`src/rtl/row_result_serializer.sv`:
```
// row_result_serializer
// Captures packed 2W-bit dot-product vectors from the row multiplier,
// requantizes each element to W bits (round half up, arithmetic shift,
// saturate), and streams them one element per transfer on a valid/ready port.
// A pending slot absorbs one extra vector while the active one drains.
// Further arrivals are dropped and reported through the sticky overflow flag.

module row_result_serializer #(
    parameter  int W     = 16,
    parameter  int D     = 8,
    parameter  int SHIFT = 8,
    localparam int IW    = (D > 1) ? $clog2(D) : 1,
    localparam int EW    = 2 * W
) (
    input  logic              clk,
    input  logic              rst,
    input  logic [2*D*W-1:0]  packed_in,
    input  logic              in_v,
    output logic [W-1:0]      out_data,
    output logic [IW-1:0]     out_idx,
    output logic              out_valid,
    input  logic              out_ready,
    output logic              out_last,
    output logic              busy,
    output logic              overflow
);

    typedef enum logic {
        ST_IDLE = 1'b0,
        ST_EMIT = 1'b1
    } state_t;

    // Rounding constant 2^(SHIFT-1), written so SHIFT = 0 yields zero without a negative shift.
    localparam logic signed [EW:0] C_ROUND = ((EW+1)'(1) << SHIFT) >>> 1;
    localparam logic signed [EW:0] C_MAX   = (EW+1)'((2 ** (W - 1)) - 1);
    localparam logic signed [EW:0] C_MIN   = ~C_MAX;
    localparam logic [IW-1:0]      C_LAST  = IW'(D - 1);

    state_t             r_state;
    logic [2*D*W-1:0]   r_active;
    logic [2*D*W-1:0]   r_pending;
    logic               r_pend_v;
    logic [IW-1:0]      r_idx;
    logic               r_overflow;

    logic [EW-1:0]      w_elem [D];
    logic [EW-1:0]      w_sel;
    logic signed [EW:0] w_ext;
    logic signed [EW:0] w_sum;
    logic signed [EW:0] w_shr;
    logic               w_xfer;
    logic               w_is_last;

    // Slice the active vector into elements; element 0 is the most significant slice.
    generate
        for (genvar gi = 0; gi < D; gi++) begin : g_elem
            assign w_elem[gi] = r_active[(D-gi)*EW-1 -: EW];
        end
    endgenerate

    // Requantize the currently indexed element; one extra bit keeps the rounding add from wrapping.
    always_comb begin
        w_sel = w_elem[r_idx];
        w_ext = {w_sel[EW-1], w_sel};
        w_sum = w_ext + C_ROUND;
        w_shr = w_sum >>> SHIFT;
        if (w_shr > C_MAX) begin
            out_data = C_MAX[W-1:0];
        end else if (w_shr < C_MIN) begin
            out_data = C_MIN[W-1:0];
        end else begin
            out_data = w_shr[W-1:0];
        end
    end

    assign w_xfer    = (r_state == ST_EMIT) && out_ready;
    assign w_is_last = (r_idx == C_LAST);

    assign out_idx   = r_idx;
    assign out_valid = (r_state == ST_EMIT);
    assign out_last  = (r_state == ST_EMIT) && w_is_last;
    assign busy      = (r_state == ST_EMIT);
    assign overflow  = r_overflow;

    // Slot management, element sequencing and overflow tracking.
    always_ff @(posedge clk or posedge rst) begin
        if (rst) begin
            r_state    <= ST_IDLE;
            r_active   <= '0;
            r_pending  <= '0;
            r_pend_v   <= 1'b0;
            r_idx      <= '0;
            r_overflow <= 1'b0;
        end else begin
            case (r_state)
                ST_IDLE: begin
                    if (in_v) begin
                        r_active <= packed_in;
                        r_idx    <= '0;
                        r_state  <= ST_EMIT;
                    end
                end
                ST_EMIT: begin
                    if (w_xfer && !w_is_last) begin
                        r_idx <= r_idx + IW'(1);
                    end else if (w_xfer && w_is_last) begin
                        if (r_pend_v) begin
                            // Promote the queued vector with no bubble; pending slot frees up.
                            r_active <= r_pending;
                            r_pend_v <= 1'b0;
                            r_idx    <= '0;
                        end else if (in_v) begin
                            // Nothing queued: the arriving vector goes straight to active.
                            r_active <= packed_in;
                            r_idx    <= '0;
                        end else begin
                            r_state <= ST_IDLE;
                            r_idx   <= '0;
                        end
                    end

                    // Arrival while emitting: queue it, unless it was already taken into active.
                    if (in_v && !(w_xfer && w_is_last && !r_pend_v)) begin
                        if (!r_pend_v || (w_xfer && w_is_last)) begin
                            r_pending <= packed_in;
                            r_pend_v  <= 1'b1;
                        end else begin
                            r_overflow <= 1'b1;
                        end
                    end
                end
                default: begin
                    r_state <= ST_IDLE;
                end
            endcase
        end
    end

endmodule

```
`config.mk`:
```
export PLATFORM = asap7
export DESIGN_NAME = row_result_serializer
export DESIGN_NICKNAME = d
export VERILOG_FILES = /design/src/rtl/row_result_serializer.sv
export SDC_FILE = /design/constraint.sdc
export NUM_CORES = 1
export LEC_CHECK = 0
export BUFFER_PORTS_ARGS = -buffer_cell BUFx2_ASAP7_75t_R
export CAP_MARGIN = 30
export CELL_PAD_IN_SITES_DETAIL_PLACEMENT = 0
export CELL_PAD_IN_SITES_GLOBAL_PLACEMENT = 1
export CORE_MARGIN = 1
export CORE_UTILIZATION = 30
export CORNER = BC
export DETAILED_ROUTE_END_ITERATION = 16
export MAX_ROUTING_LAYER = M5
export PLACE_DENSITY_LB_ADDON = 0.05
export SYNTH_ARGS = -nofsm -noshare
export SYNTH_HDL_FRONTEND = slang
export SYNTH_SLANG_ARGS = --single-unit
```
`constraint.sdc`:
```
# times in ps, capacitances in fF
create_clock -name clk -period 2390 [get_ports clk]
set_input_delay 239 -clock clk [delete_from_list [all_inputs] [get_ports clk]]
set_output_delay 239 -clock clk [all_outputs]
set_load 2 [all_outputs]
```
[Word level (Yosys, flattened, before mapping)]
Index checks and enable logic that the tools add are counted.
Word-level totals
  word-level logic and storage cells: 56
  output and inout port bits: 23
  register bits after elaboration: 518
  input port bits: 260
Operators by class
  bitwise operators: 3
  mux-type cells: 23
  reductions and logical operators: 14
  equality and inequality tests: 5
  add/subtract/negate cells: 2
  order comparisons: 3
Operators by type and width (count)
  $mux W256: 4
  $pmux W256 S2: 1
  $bmux W32 S3: 1
  $mux W32: 2
  $add A32 B9 Y33 const B: 1
  $mux W16: 2
  $gt A25 B16 Y1 const B: 1
  $lt A25 B16 Y1 const B: 1
  $mux W3: 3
  $mux W1: 8
  $logic_and A1 B1 Y1: 6
  $pmux W3 S2: 1
  $reduce_and A3 Y1: 2
  $ge A4 B4 Y1 const B: 1
  $ne A2 B2 Y1 const B: 2
  $not A3 Y4: 1
  $reduce_and A2 Y1: 2
  $add A3 B1 Y3 const B: 1
  $eq A3 B3 Y1 const B: 1
  $logic_not A1 Y1: 3
  $ne A3 B1 Y1 const B: 1
  $ne A2 B1 Y1 const B: 1
  $not A1 Y1: 2
  $pmux W1 S2: 1
  $logic_or A1 B1 Y1: 1

[Logic depth before layout (Yosys ltp)]
Gate-level depths: netlist of the first run.
  depth after elaboration: 8
  mapped depth: 16
  mapped depth without buffers: 12

[Least setup slack after synthesis of the first run]
OpenSTA, ideal clock, no wires.
  path type: register to output
  from: register r_idx[0] (netlist: out_idx[0])
  to: output port out_data[5]
  slack: 1801.4 ps
  arrival time: 349.6 ps
  buffers on the path: 4
  cell stages (with the launch flop): 15
  data required time: 2151.0 ps
  cell sequence: DFFASRHQNx1 BUFx12f BUFx12f BUFx6f AND2x2 AO21x1 OA22x2 NAND2x1 AND4x1 AND5x1 XOR2x2 OR5x1 OR4x2 BUFx6f AO221x1
On the way
  longest elaborated chain between the ends: 8
  elaborated cells between the ends (all ways): 9
  classes of those cells: add/sub: 1; order compare: 2; mux: 5; bitwise: 1
RTL lines
  start: declaration: RTL line 43  | logic [IW-1:0] r_idx;
  start signal: assignment: RTL line 105  | r_idx <= r_idx + IW'(1);
  $not A3 Y4 (implied by the code) *: RTL line 63  | w_sel = w_elem[r_idx];
  $bmux W32 S3 *: RTL line 63
  $mux W32 (implied by the code) * (2 in series): RTL line 63
  $add A32 B9 Y33 *: RTL line 65  | w_sum = w_ext + C_ROUND;
  $lt A25 B16 Y1: RTL line 69  | end else if (w_shr < C_MIN) begin
  $mux W16: RTL line 69
  $mux W16 *: RTL line 67  | if (w_shr > C_MAX) begin
  end: declaration: RTL line 19  | output logic [W-1:0] out_data,
Every way passes the cells marked *; elsewhere a longest branch is shown, timed or not. The select of a mux whose other input is x is not followed.

[Worst setup path after layout of the first run]
  from: register r_idx[1] (netlist: out_idx[1])
  to: output port out_data[11]
Same word-level chain as after synthesis.

==> results.yml, run 1 <==
power_and_ir_drop:
  powerDensity_nw_per_um2: 3800
  peakVddDrop_uv: 1430
  leakage_uw: 0.199
detailed_routing:
  vias: 23274
  wirelength_um: 9570
  wl_m4_um: 508
  drt_iter0_drc: 622
  viasPerCell: 7.61
  final_antenna_net_count: 0
  wl_per_cell_um: 3.13
  drt-m2-wl_um: 4210
  firstDrtPassIters: 4
  wl_m3_um: 4580
  drc: 0
  top_layer: "M5"
synth:
  synth.avg_cell_area_um2: 0.145
  ys_seq_area_share_pct: 47.4
  synth_flop_cell: "DFFASRHQNx1"
  netlist.top_cell.by_area: "DFFASRHQNx1"
  synth.top_cells.by_area: "DFFASRHQNx1 (47%), OA21x2 (7.6%), OA211x2 (7.2%)"
  async_reset_ff_share_pct: 100
  synthCells: 2248
  yosys.area.top_type_share_pct: 47.4
  ys_types: 43
  ys_ff_latch: 406
  yosys_warnings: 1
  syn_area_um2: 325
clocking:
  htreeDepth: 1
  hold_buffers: 0
  cts.sinks: 406
  cts_setup_buffers: 0
  clk_pin_slew_ps: 14
  cts_root_buf: "BUFx8"
  clockBufferDepth: 3
  cts_buffers: 25
  cts_resized: 0
  cts_tree: "done"
  clk_latency_ps: 79
timing:
  fin_crit_sh_pct: 33.9
  finalMaxSlewViolations: 7
  min_period_ps: 810
  tightest_slew_ps: 322
  finalHoldViolations: 0
  finalSetupViolations: 0
  relSlewSlack_pct: -0.704
  fmax_mhz: 1240
  whs_ps: 38.0
  clock_skew_ps: 9.84
  fin_tns_setup_ps: 0
  fin_ws_ps: 1580
  rsz0062_at_grt: "false"
cells_and_area:
  final_net_count: 2996
  layout-drive-gt1-share_pct: 32.2
  seq_area_um2: 154
  diodes: 0
  syn_to_final_growth_pct: 13.1
  num-fill-cells: 5190
  multi_input_area_um2: 145
  final_area_um2: 368
critical_path:
  crit_arrival_ps: 571
  crit_path_start_kind: "register"
  reg2reg_slack_ps: 1801
  worst-path-max-fanout: 20
  reg2regPathDepth: 10
  critPathCaptureType: "output pin"
  timing.rr.start: "out_idx[1]"
  crit_type: "reg -> out"
  worst_r2r_endpoint: "r_pending[185]"
  crit_required_ps: 2151
floorplanning:
  core_um2: 1070
  die_y_um: 34.9
  ios: 283
  dieArea_um2: 1220
  initial_core_util_pct: 30.2
  row_count: 121
  die_w_um: 34.9
flow_run:
  maxCapViolations: 0
min_path:
  whs_endpoint: "overflow"
  hp-start: "overflow"
  worstHoldPathCells: 1
  hp-class: "reg -> reg"
placed_design:
  place_congestion: 0.632
  hpwl_um: 6400
  dpl_cell_area_um2: 355
  io_buffers: 226
  dp_slack_ps: 1662
global_route:
  grt_start_max_net_pins: 141
  grt_pass1_wl_um: 13700
  grtUsageTotal_pct: 11.9
  grt_overflow_total: 0
  first_global_vias: 20253
status:
  status: "complete, but fails checks"
  violations: "slew limit"
==> critical path: stages (launching register included) <==
cell and delay, ps:
DFFASRHQNx1 93, INVx2 48, AND2x2 37, OA211x2 27, OR3x1 21, AND5x2 44
NAND2x1 13, OR3x1 27, NAND2x2 27, INVx3 11, OR5x1 27, OR4x2 45
AO32x1 36, BUFx2 19
==> cells by family after synthesis <==
logic type	count (synthesis)	synth area share [%]
flip-flops	406	47.4
XOR/XNOR	17	0.839
other	1	0.0135
AO/OA/AOI/OAI	739	25.2
buffers and inverters	413	8.01
AND/OR/NAND/NOR	671	18.5
adder cells (fa/ha/maj)	1	0.0404
==> Yosys cell counts, types with 3 or more instances <==
| cell | count |
|---|---|
| OAI22x1 | 16 |
| AO221x1 | 4 |
| AND4x1 | 7 |
| XNOR2x2 | 6 |
| OAI21x1 | 3 |
| AO21x1 | 64 |
| BUFx2 | 170 |
| OR3x1 | 55 |
| AO32x1 | 15 |
| OR2x2 | 8 |
| XOR2x2 | 11 |
| AOI21x1 | 177 |
| NOR2x1 | 38 |
| OA211x2 | 201 |
| BUFx4f | 4 |
| BUFx6f | 11 |
| OA22x2 | 15 |
| NAND2x2 | 8 |
| BUFx3 | 8 |
| AND2x2 | 80 |
| BUFx12f | 5 |
| NAND2x1 | 248 |
| AND3x1 | 213 |
| DFFASRHQNx1 | 406 |
| OA21x2 | 242 |
| INVx1 | 211 |
==> power by group <==
part           total, µW  switching, µW  leakage [µW]  internal [µW]
Clock                213           98.7       0.00992            114
Combinational        669            346         0.138            323
Sequential           515           86.9        0.0509            428
==> registers in the layout, summed over array words and instances (netlist names) <==
signal,count
overflow,1
r_active,200
busy,1
out_idx,3
r_pending,200
r_pend_v,1
==> layer usage <==
layer | GRT usage (%) | vias up
M1 | - | 8238
M3 | 18.0 | 956
M2 | 23.4 | 13893
M6 | - | 0
M4 | 1.58 | 187
M5 | 1.68 | 0
M7 | - | -
==> stage by stage <==
step	std cells	total power, µW	utilization, %
2_1_floorplan	2653	1100	-
3_3_place_gp	3002	1180	32.9
3_5_place_dp	3007	1190	33.1
4_1_cts	3052	1400	34.1
5_1_grt	3057	1450	34.2
6_report	3057	1400	34.2
==> placed cells by master, fill, tap and decap left out, types with 4 or more instances in the layout <==
master and n:
DFFASRHQNx1 406, TIEHIx1 406, NAND2x1 248, OA21x2 242, BUFx2 229, AND3x1 213, INVx1 210, OA211x2 201
AOI21x1 177, AND2x2 80, AO21x1 64, OR3x1 55, NOR2x1 38, BUFx16f 31, OAI22x1 16, OA22x2 15
AO32x1 15, XOR2x2 11, BUFx8 9, BUFx3 9, BUFx6f 9, NAND2x2 8, AND4x1 7, XNOR2x2 6
OR2x2 6, INVx3 5, AO221x1 4
==> worst max-delay path by stage <==
stage                          start      endpoint  slack [ps]
after floorplan                  rst          busy        1372
after global placement    out_idx[1]  out_data[13]        1668
after detailed placement  out_idx[1]  out_data[11]        1662
after CTS                 out_idx[1]  out_data[11]        1577
after global routing      out_idx[1]  out_data[12]        1559
final                     out_idx[1]  out_data[11]        1580
==> cell type report <==
type	instances	area share, %
repair buffers	254	5.92
tie cells	406	4.83
inverters	215	2.61
flip-flops and latches	406	41.9
clock buffers	38	2.62
well taps	303	2.40
clock inverters	7	0.238
multi-input cells	1428	39.5
Power figures use the tool's default switching activity.
==> run 2: changes to the inputs <==
==> constraint.sdc (replaced) <==
# times in ps, capacitances in fF
create_clock -name clk -period 660 [get_ports clk]
set_input_delay 66 -clock clk [delete_from_list [all_inputs] [get_ports clk]]
set_output_delay 66 -clock clk [all_outputs]
set_load 2 [all_outputs]
==> run 2 against run 1 <==
  * The flow still finishes with violations (slew limit)
  * Design area grew 2.9%
  * Register-to-register slack lost 1600 ps
  * Global-route usage grew 0.18 points
  * Routed wire length grew 1.0%
  * Die area is the same
  * Worst setup slack lost 1600 ps
  * Worst hold slack lost 33 ps
  * Power grew to 3.6 times the previous value
  * Clock power grew to 3.6 times the previous value
  * Critical path type unchanged
  * Critical endpoint is now out_data[5]
  * Highest routed layer unchanged
==> results.yml, run 2 (same netlist as run 1, synthesis figures left out) <==
status:
  status: "complete, but fails checks"
  violations: "slew limit"
detailed_routing:
  wl_per_cell_um: 3.01
  wl_m3_um: 4650
  drt_iter0_drc: 612
  firstDrtPassIters: 4
  viasPerCell: 7.41
  final_antenna_net_count: 0
  wirelength_um: 9670
  drt-m2-wl_um: 4290
  wl_m4_um: 501
  drc: 0
  vias: 23859
power_and_ir_drop:
  powerDensity_nw_per_um2: 13400
  peakVddDrop_uv: 4490
  leakage_uw: 0.204
clocking:
  cts_resized: 0
  cts_setup_buffers: 0
  clockBufferDepth: 3
  htreeDepth: 1
  cts_tree: "done"
  cts_buffers: 25
  clk_latency_ps: 77
  hold_buffers: 156
  cts.sinks: 406
  clk_pin_slew_ps: 20
  cts_root_buf: "BUFx8"
floorplanning:
  die_y_um: 34.9
  ios: 283
  die_w_um: 34.9
  initial_core_util_pct: 30.2
  core_um2: 1070
  dieArea_um2: 1220
  row_count: 121
critical_path:
  reg2regPathDepth: 9
  crit_path_start: "out_idx[0]"
  slowest_delay_ps: 53
  crit_type: "reg -> out"
  crit_slowest_cell: "DFFASRHQNx1"
  crit_required_ps: 594
  cp.depth: 14
  worst-path-max-fanout: 108
  crit_path_start_kind: "register"
  cpLargestDelayFamily: "simple AND/OR/NAND/NOR gates"
  critPathCaptureType: "output pin"
  path_cells: "BUFx6f > AND2x2 > AO21x1 > OA22x2 > NAND2x2 > AND5x2 > NAND2x1 > OR3x1 > NAND2x2 > INVx3 > OR5x1 > OR4x2 > AO221x1 > BUFx2"
  path_buf_inv: 3
  reg2reg_slack_ps: 224
  timing.rr.start: "out_idx[0]"
  crit_arrival_ps: 564
  critPathMostFrequentCell: "NAND2x2"
timing:
  fin_crit_sh_pct: 95.5
  min_period_ps: 630
  fmax_mhz: 1590
  finalMaxSlewViolations: 19
  finalSetupViolations: 0
  rsz0062_at_grt: "false"
  finalHoldViolations: 0
  clock_skew_ps: 8.60
  tightest_slew_ps: 337
  fin_tns_setup_ps: 0
  relSlewSlack_pct: -5.38
global_route:
  grt_overflow_total: 0
  grt_pass1_wl_um: 13900
  first_global_vias: 20740
  grt_start_max_net_pins: 109
  grtUsageTotal_pct: 12.1
cells_and_area:
  final_cell_mix: "DFFASRHQNx1 (406), TIEHIx1 (406), BUFx2 (386)"
  final_net_count: 3160
  syn_to_final_growth_pct: 16.4
  fin_util_pct: 35.2
  diodes: 0
  layout-drive-gt1-share_pct: 35.9
placed_design:
  hpwl_um: 6640
  place_congestion: 0.623
  io_buffers: 226
min_path:
  hp-class: "in -> async"
flow_run:
  maxCapViolations: 0
[run 2: changes by cell type in the layout (fill, tap and decap cells not counted)]
cell and delta:
BUFx12f -1, BUFx3 +11, BUFx8 -2, BUFx12 +1, CKINVDCx12 +1, CKINVDCx5p33 -1
INVx3 -2, BUFx6f +2, INVx6 +1, BUFx2 +157, INVx4 -1, BUFx16f -5
[run 2: cell type report]
| type | instances | area [µm²] |
|---|---|---|
| tie cells | 406 | 17.8 |
| well taps | 303 | 8.84 |
| repair buffers | 418 | 32.6 |
| clock inverters | 5 | 0.773 |
| clock buffers | 37 | 9.51 |
| fillers | 5302 | 696 |
| inverters | 215 | 9.62 |
| flip-flops and latches | 406 | 154 |
| multi-input cells | 1428 | 145 |
[run 2: stage by stage]
step           power, µW  hold WS, ps  setup WS, ps  area [µm²]  std cells
2_1_floorplan       3940         35.9           207         343       2653
3_3_place_gp        4280         38.3           127         355       3015
3_5_place_dp        4290         38.2           128         356       3018
4_1_cts             5090       0.0635          42.3         378       3216
5_1_grt             5250        0.463          14.7         378       3218
6_report            5060         5.20          29.6         378       3218
[run 2: worst paths after layout]
path	end
max in group asynchronous	r_pending[117]
min in group clk	r_pending[214]
worst max-delay path	out_data[5]
worst max register to register	r_pending[239]
worst min-delay path	r_pending[18]
worst min register to register	r_active[238]
[run 2: worst reg2reg max path: cells and delay by family, from the launching register on]
family / cells / stage delay, ps
buf+inv: 3 / 179
simple gates: 4 / 141
flops: 1 / 53
xor+xnor: 1 / 28
compound gates: 1 / 18
[run 2: power breakdown]
group / internal [µW] / switching, µW / leakage (µW)
logic: 1170 / 1260 / 0.144
clock network: 410 / 357 / 0.00984
registers: 1550 / 309 / 0.0509
total: 3130 / 1930 / 0.204
[run 2: metal layers]
layer / up-vias / GRT usage (%) / part of all wire (%)
M7: - / - / 0
M6: 0 / - / 0
M5: 0 / 1.39 / 2.4
M4: 182 / 1.38 / 5.2
M3: 1013 / 18.4 / 48
M2: 14101 / 24.1 / 44
M1: 8563 / - / -
==> run 3: changes to the inputs <==
--- a/config.mk
+++ b/config.mk
@@ -15,6 +15,8 @@
 export DETAILED_ROUTE_END_ITERATION = 16
 export MAX_ROUTING_LAYER = M5
 export PLACE_DENSITY_LB_ADDON = 0.05
+export RECOVER_POWER = 25
+export SETUP_SLACK_MARGIN = 40.0
 export SYNTH_ARGS = -nofsm -noshare
 export SYNTH_HDL_FRONTEND = slang
 export SYNTH_SLANG_ARGS = --single-unit
==> constraint.sdc (replaced) <==
# times in ps, capacitances in fF
create_clock -name clk -period 780 [get_ports clk]
set_input_delay 78 -clock clk [delete_from_list [all_inputs] [get_ports clk]]
set_output_delay 78 -clock clk [all_outputs]
set_load 2 [all_outputs]
==> run 3 against run 2 <==
  * The run ends with capacitance limit, slew limit unresolved
  * Core utilization shrank 1.1 points
  * Clock power shrank 13%
  * Combinational power shrank 16%
  * Highest routed layer unchanged
  * Largest cell class unchanged
  * Worst setup slack gained 100 ps
  * Largest power group unchanged
  * Worst hold slack gained 7.4 ps
  * Power shrank 15%
  * Design area shrank 3.2%
  * First-iteration DRC count grew 1.8%
  * Die area is the same
  * Sequential cell count is the same
  * Clock skew shrank 1.2 ps
==> results.yml, run 3 (same netlist as run 1, synthesis figures left out) <==
clocking:
  clk_pin_slew_ps: 15
  cts_root_buf: "BUFx8"
  hold_buffers: 0
  clk_latency_ps: 77
  clockBufferDepth: 3
  cts_tree: "done"
  cts_setup_buffers: 0
  htreeDepth: 1
  cts_buffers: 25
  cts_resized: 0
  cts.sinks: 406
detailed_routing:
  firstDrtPassIters: 6
  drc: 0
  viasPerCell: 7.59
  drt_iter0_drc: 623
  wl_m4_um: 586
  wl_m3_um: 4570
  drt-m2-wl_um: 4190
  wl_per_cell_um: 3.15
  wirelength_um: 9620
  vias: 23171
  final_antenna_net_count: 0
floorplanning:
  ios: 283
  die_w_um: 34.9
  core_um2: 1070
  initial_core_util_pct: 30.2
  dieArea_um2: 1220
  die_y_um: 34.9
  row_count: 121
min_path:
  hp-class: "in -> reg"
  whs_endpoint: "r_pending[121]"
  hp-start: "packed_in[121]"
  worstHoldPathCells: 2
timing:
  fin_tns_setup_ps: 0
  finalMaxSlewViolations: 156
  rsz0062_at_grt: "false"
  finalHoldViolations: 0
  min_period_ps: 647
  clock_skew_ps: 7.36
  tightest_slew_ps: 741
  fmax_mhz: 1550
  finalSetupViolations: 0
  relSlewSlack_pct: -132
  fin_crit_sh_pct: 82.9
critical_path:
  reg2regPathDepth: 8
  crit_path_start_kind: "register"
  crit_arrival_ps: 569
  crit_required_ps: 702
  crit_type: "reg -> out"
  worst-path-max-fanout: 94
  critPathCaptureType: "output pin"
  timing.rr.start: "out_idx[1]"
  reg2reg_slack_ps: 308
  worst_r2r_endpoint: "r_pending[245]"
power_and_ir_drop:
  peakVddDrop_uv: 4720
  powerDensity_nw_per_um2: 11700
  leakage_uw: 0.196
  power_uw: 4290
cells_and_area:
  layout-drive-gt1-share_pct: 32.1
  syn_to_final_growth_pct: 12.7
  final_cell_mix: "DFFASRHQNx1 (406), TIEHIx1 (406), NAND2x1 (248)"
  diodes: 0
  fin_util_pct: 34.1
  final_area_um2: 366
  final_net_count: 2992
global_route:
  first_global_vias: 20000
  grtUsageTotal_pct: 11.9
  grt_overflow_total: 0
  grt_start_max_net_pins: 149
  grt_pass1_wl_um: 13700
placed_design:
  dpl_cell_area_um2: 355
  io_buffers: 226
  hpwl_um: 6450
  place_congestion: 0.603
flow_run:
  maxCapViolations: 1
status:
  status: "complete, but fails checks"
  violations: "capacitance limit, slew limit"
## run 3: area by class of cell
type,instances,area [µm²]
tap,303,8.84
sequential,406,154
clock buffer,39,9.96
clock inverter,7,0.889
tie,406,17.8
inverter,215,9.55
fill,5200,708
multi-input combinational,1428,145
timing repair buffer,250,20.2
## run 3: stage by stage
step                std cells  setup slack, ps  hold WS (ps)
floorplan                2653              315          35.9
global placement         3004              232          37.9
detailed placement       3005              230          37.5
CTS                      3051              144          4.91
global route             3054              113          5.31
finish                   3054              133          12.6
## run 3: how the worst max path moves through the flow
stage                     startpoint            to  slack, ps  cells past startpoint
final                     out_idx[0]   out_data[5]        133                     13
after global placement    out_idx[1]   out_data[7]        232                     13
after CTS                 out_idx[1]   out_data[5]        144                     13
after detailed placement  out_idx[1]   out_data[5]        230                     13
after floorplan                  rst          busy        315                      1
after global routing      out_idx[0]  out_data[14]        113                     13
## run 3: metal layers
layer | vias up | part of all wire (%) | track usage (%)
M3 | 1017 | 48 | 17.8
M6 | 0 | 0 | -
M1 | 8231 | - | -
M4 | 177 | 6.1 | 2.04
M7 | - | 0 | -
M2 | 13746 | 43 | 23.3
M5 | 0 | 2.9 | 1.72
## run 3: worst max-delay path, stage by stage, from the launching register on
cell and delay, ps:
DFFASRHQNx1 55, INVx4 44, AO21x1 48, OA22x2 23
NAND2x2 11, AND5x2 45, NAND2x1 13, OR3x1 26
NAND2x2 27, INVx3 10, OR5x1 27, OR4x2 46
AO221x1 33, BUFx2 19
## run 3: where the power goes
part | total, µW | switching, µW | leakage, µW | internal, µW
clock network | 669 | 305 | 0.0103 | 364
registers | 1580 | 267 | 0.0509 | 1320
logic | 2040 | 1050 | 0.135 | 987
total | 4290 | 1630 | 0.196 | 2670
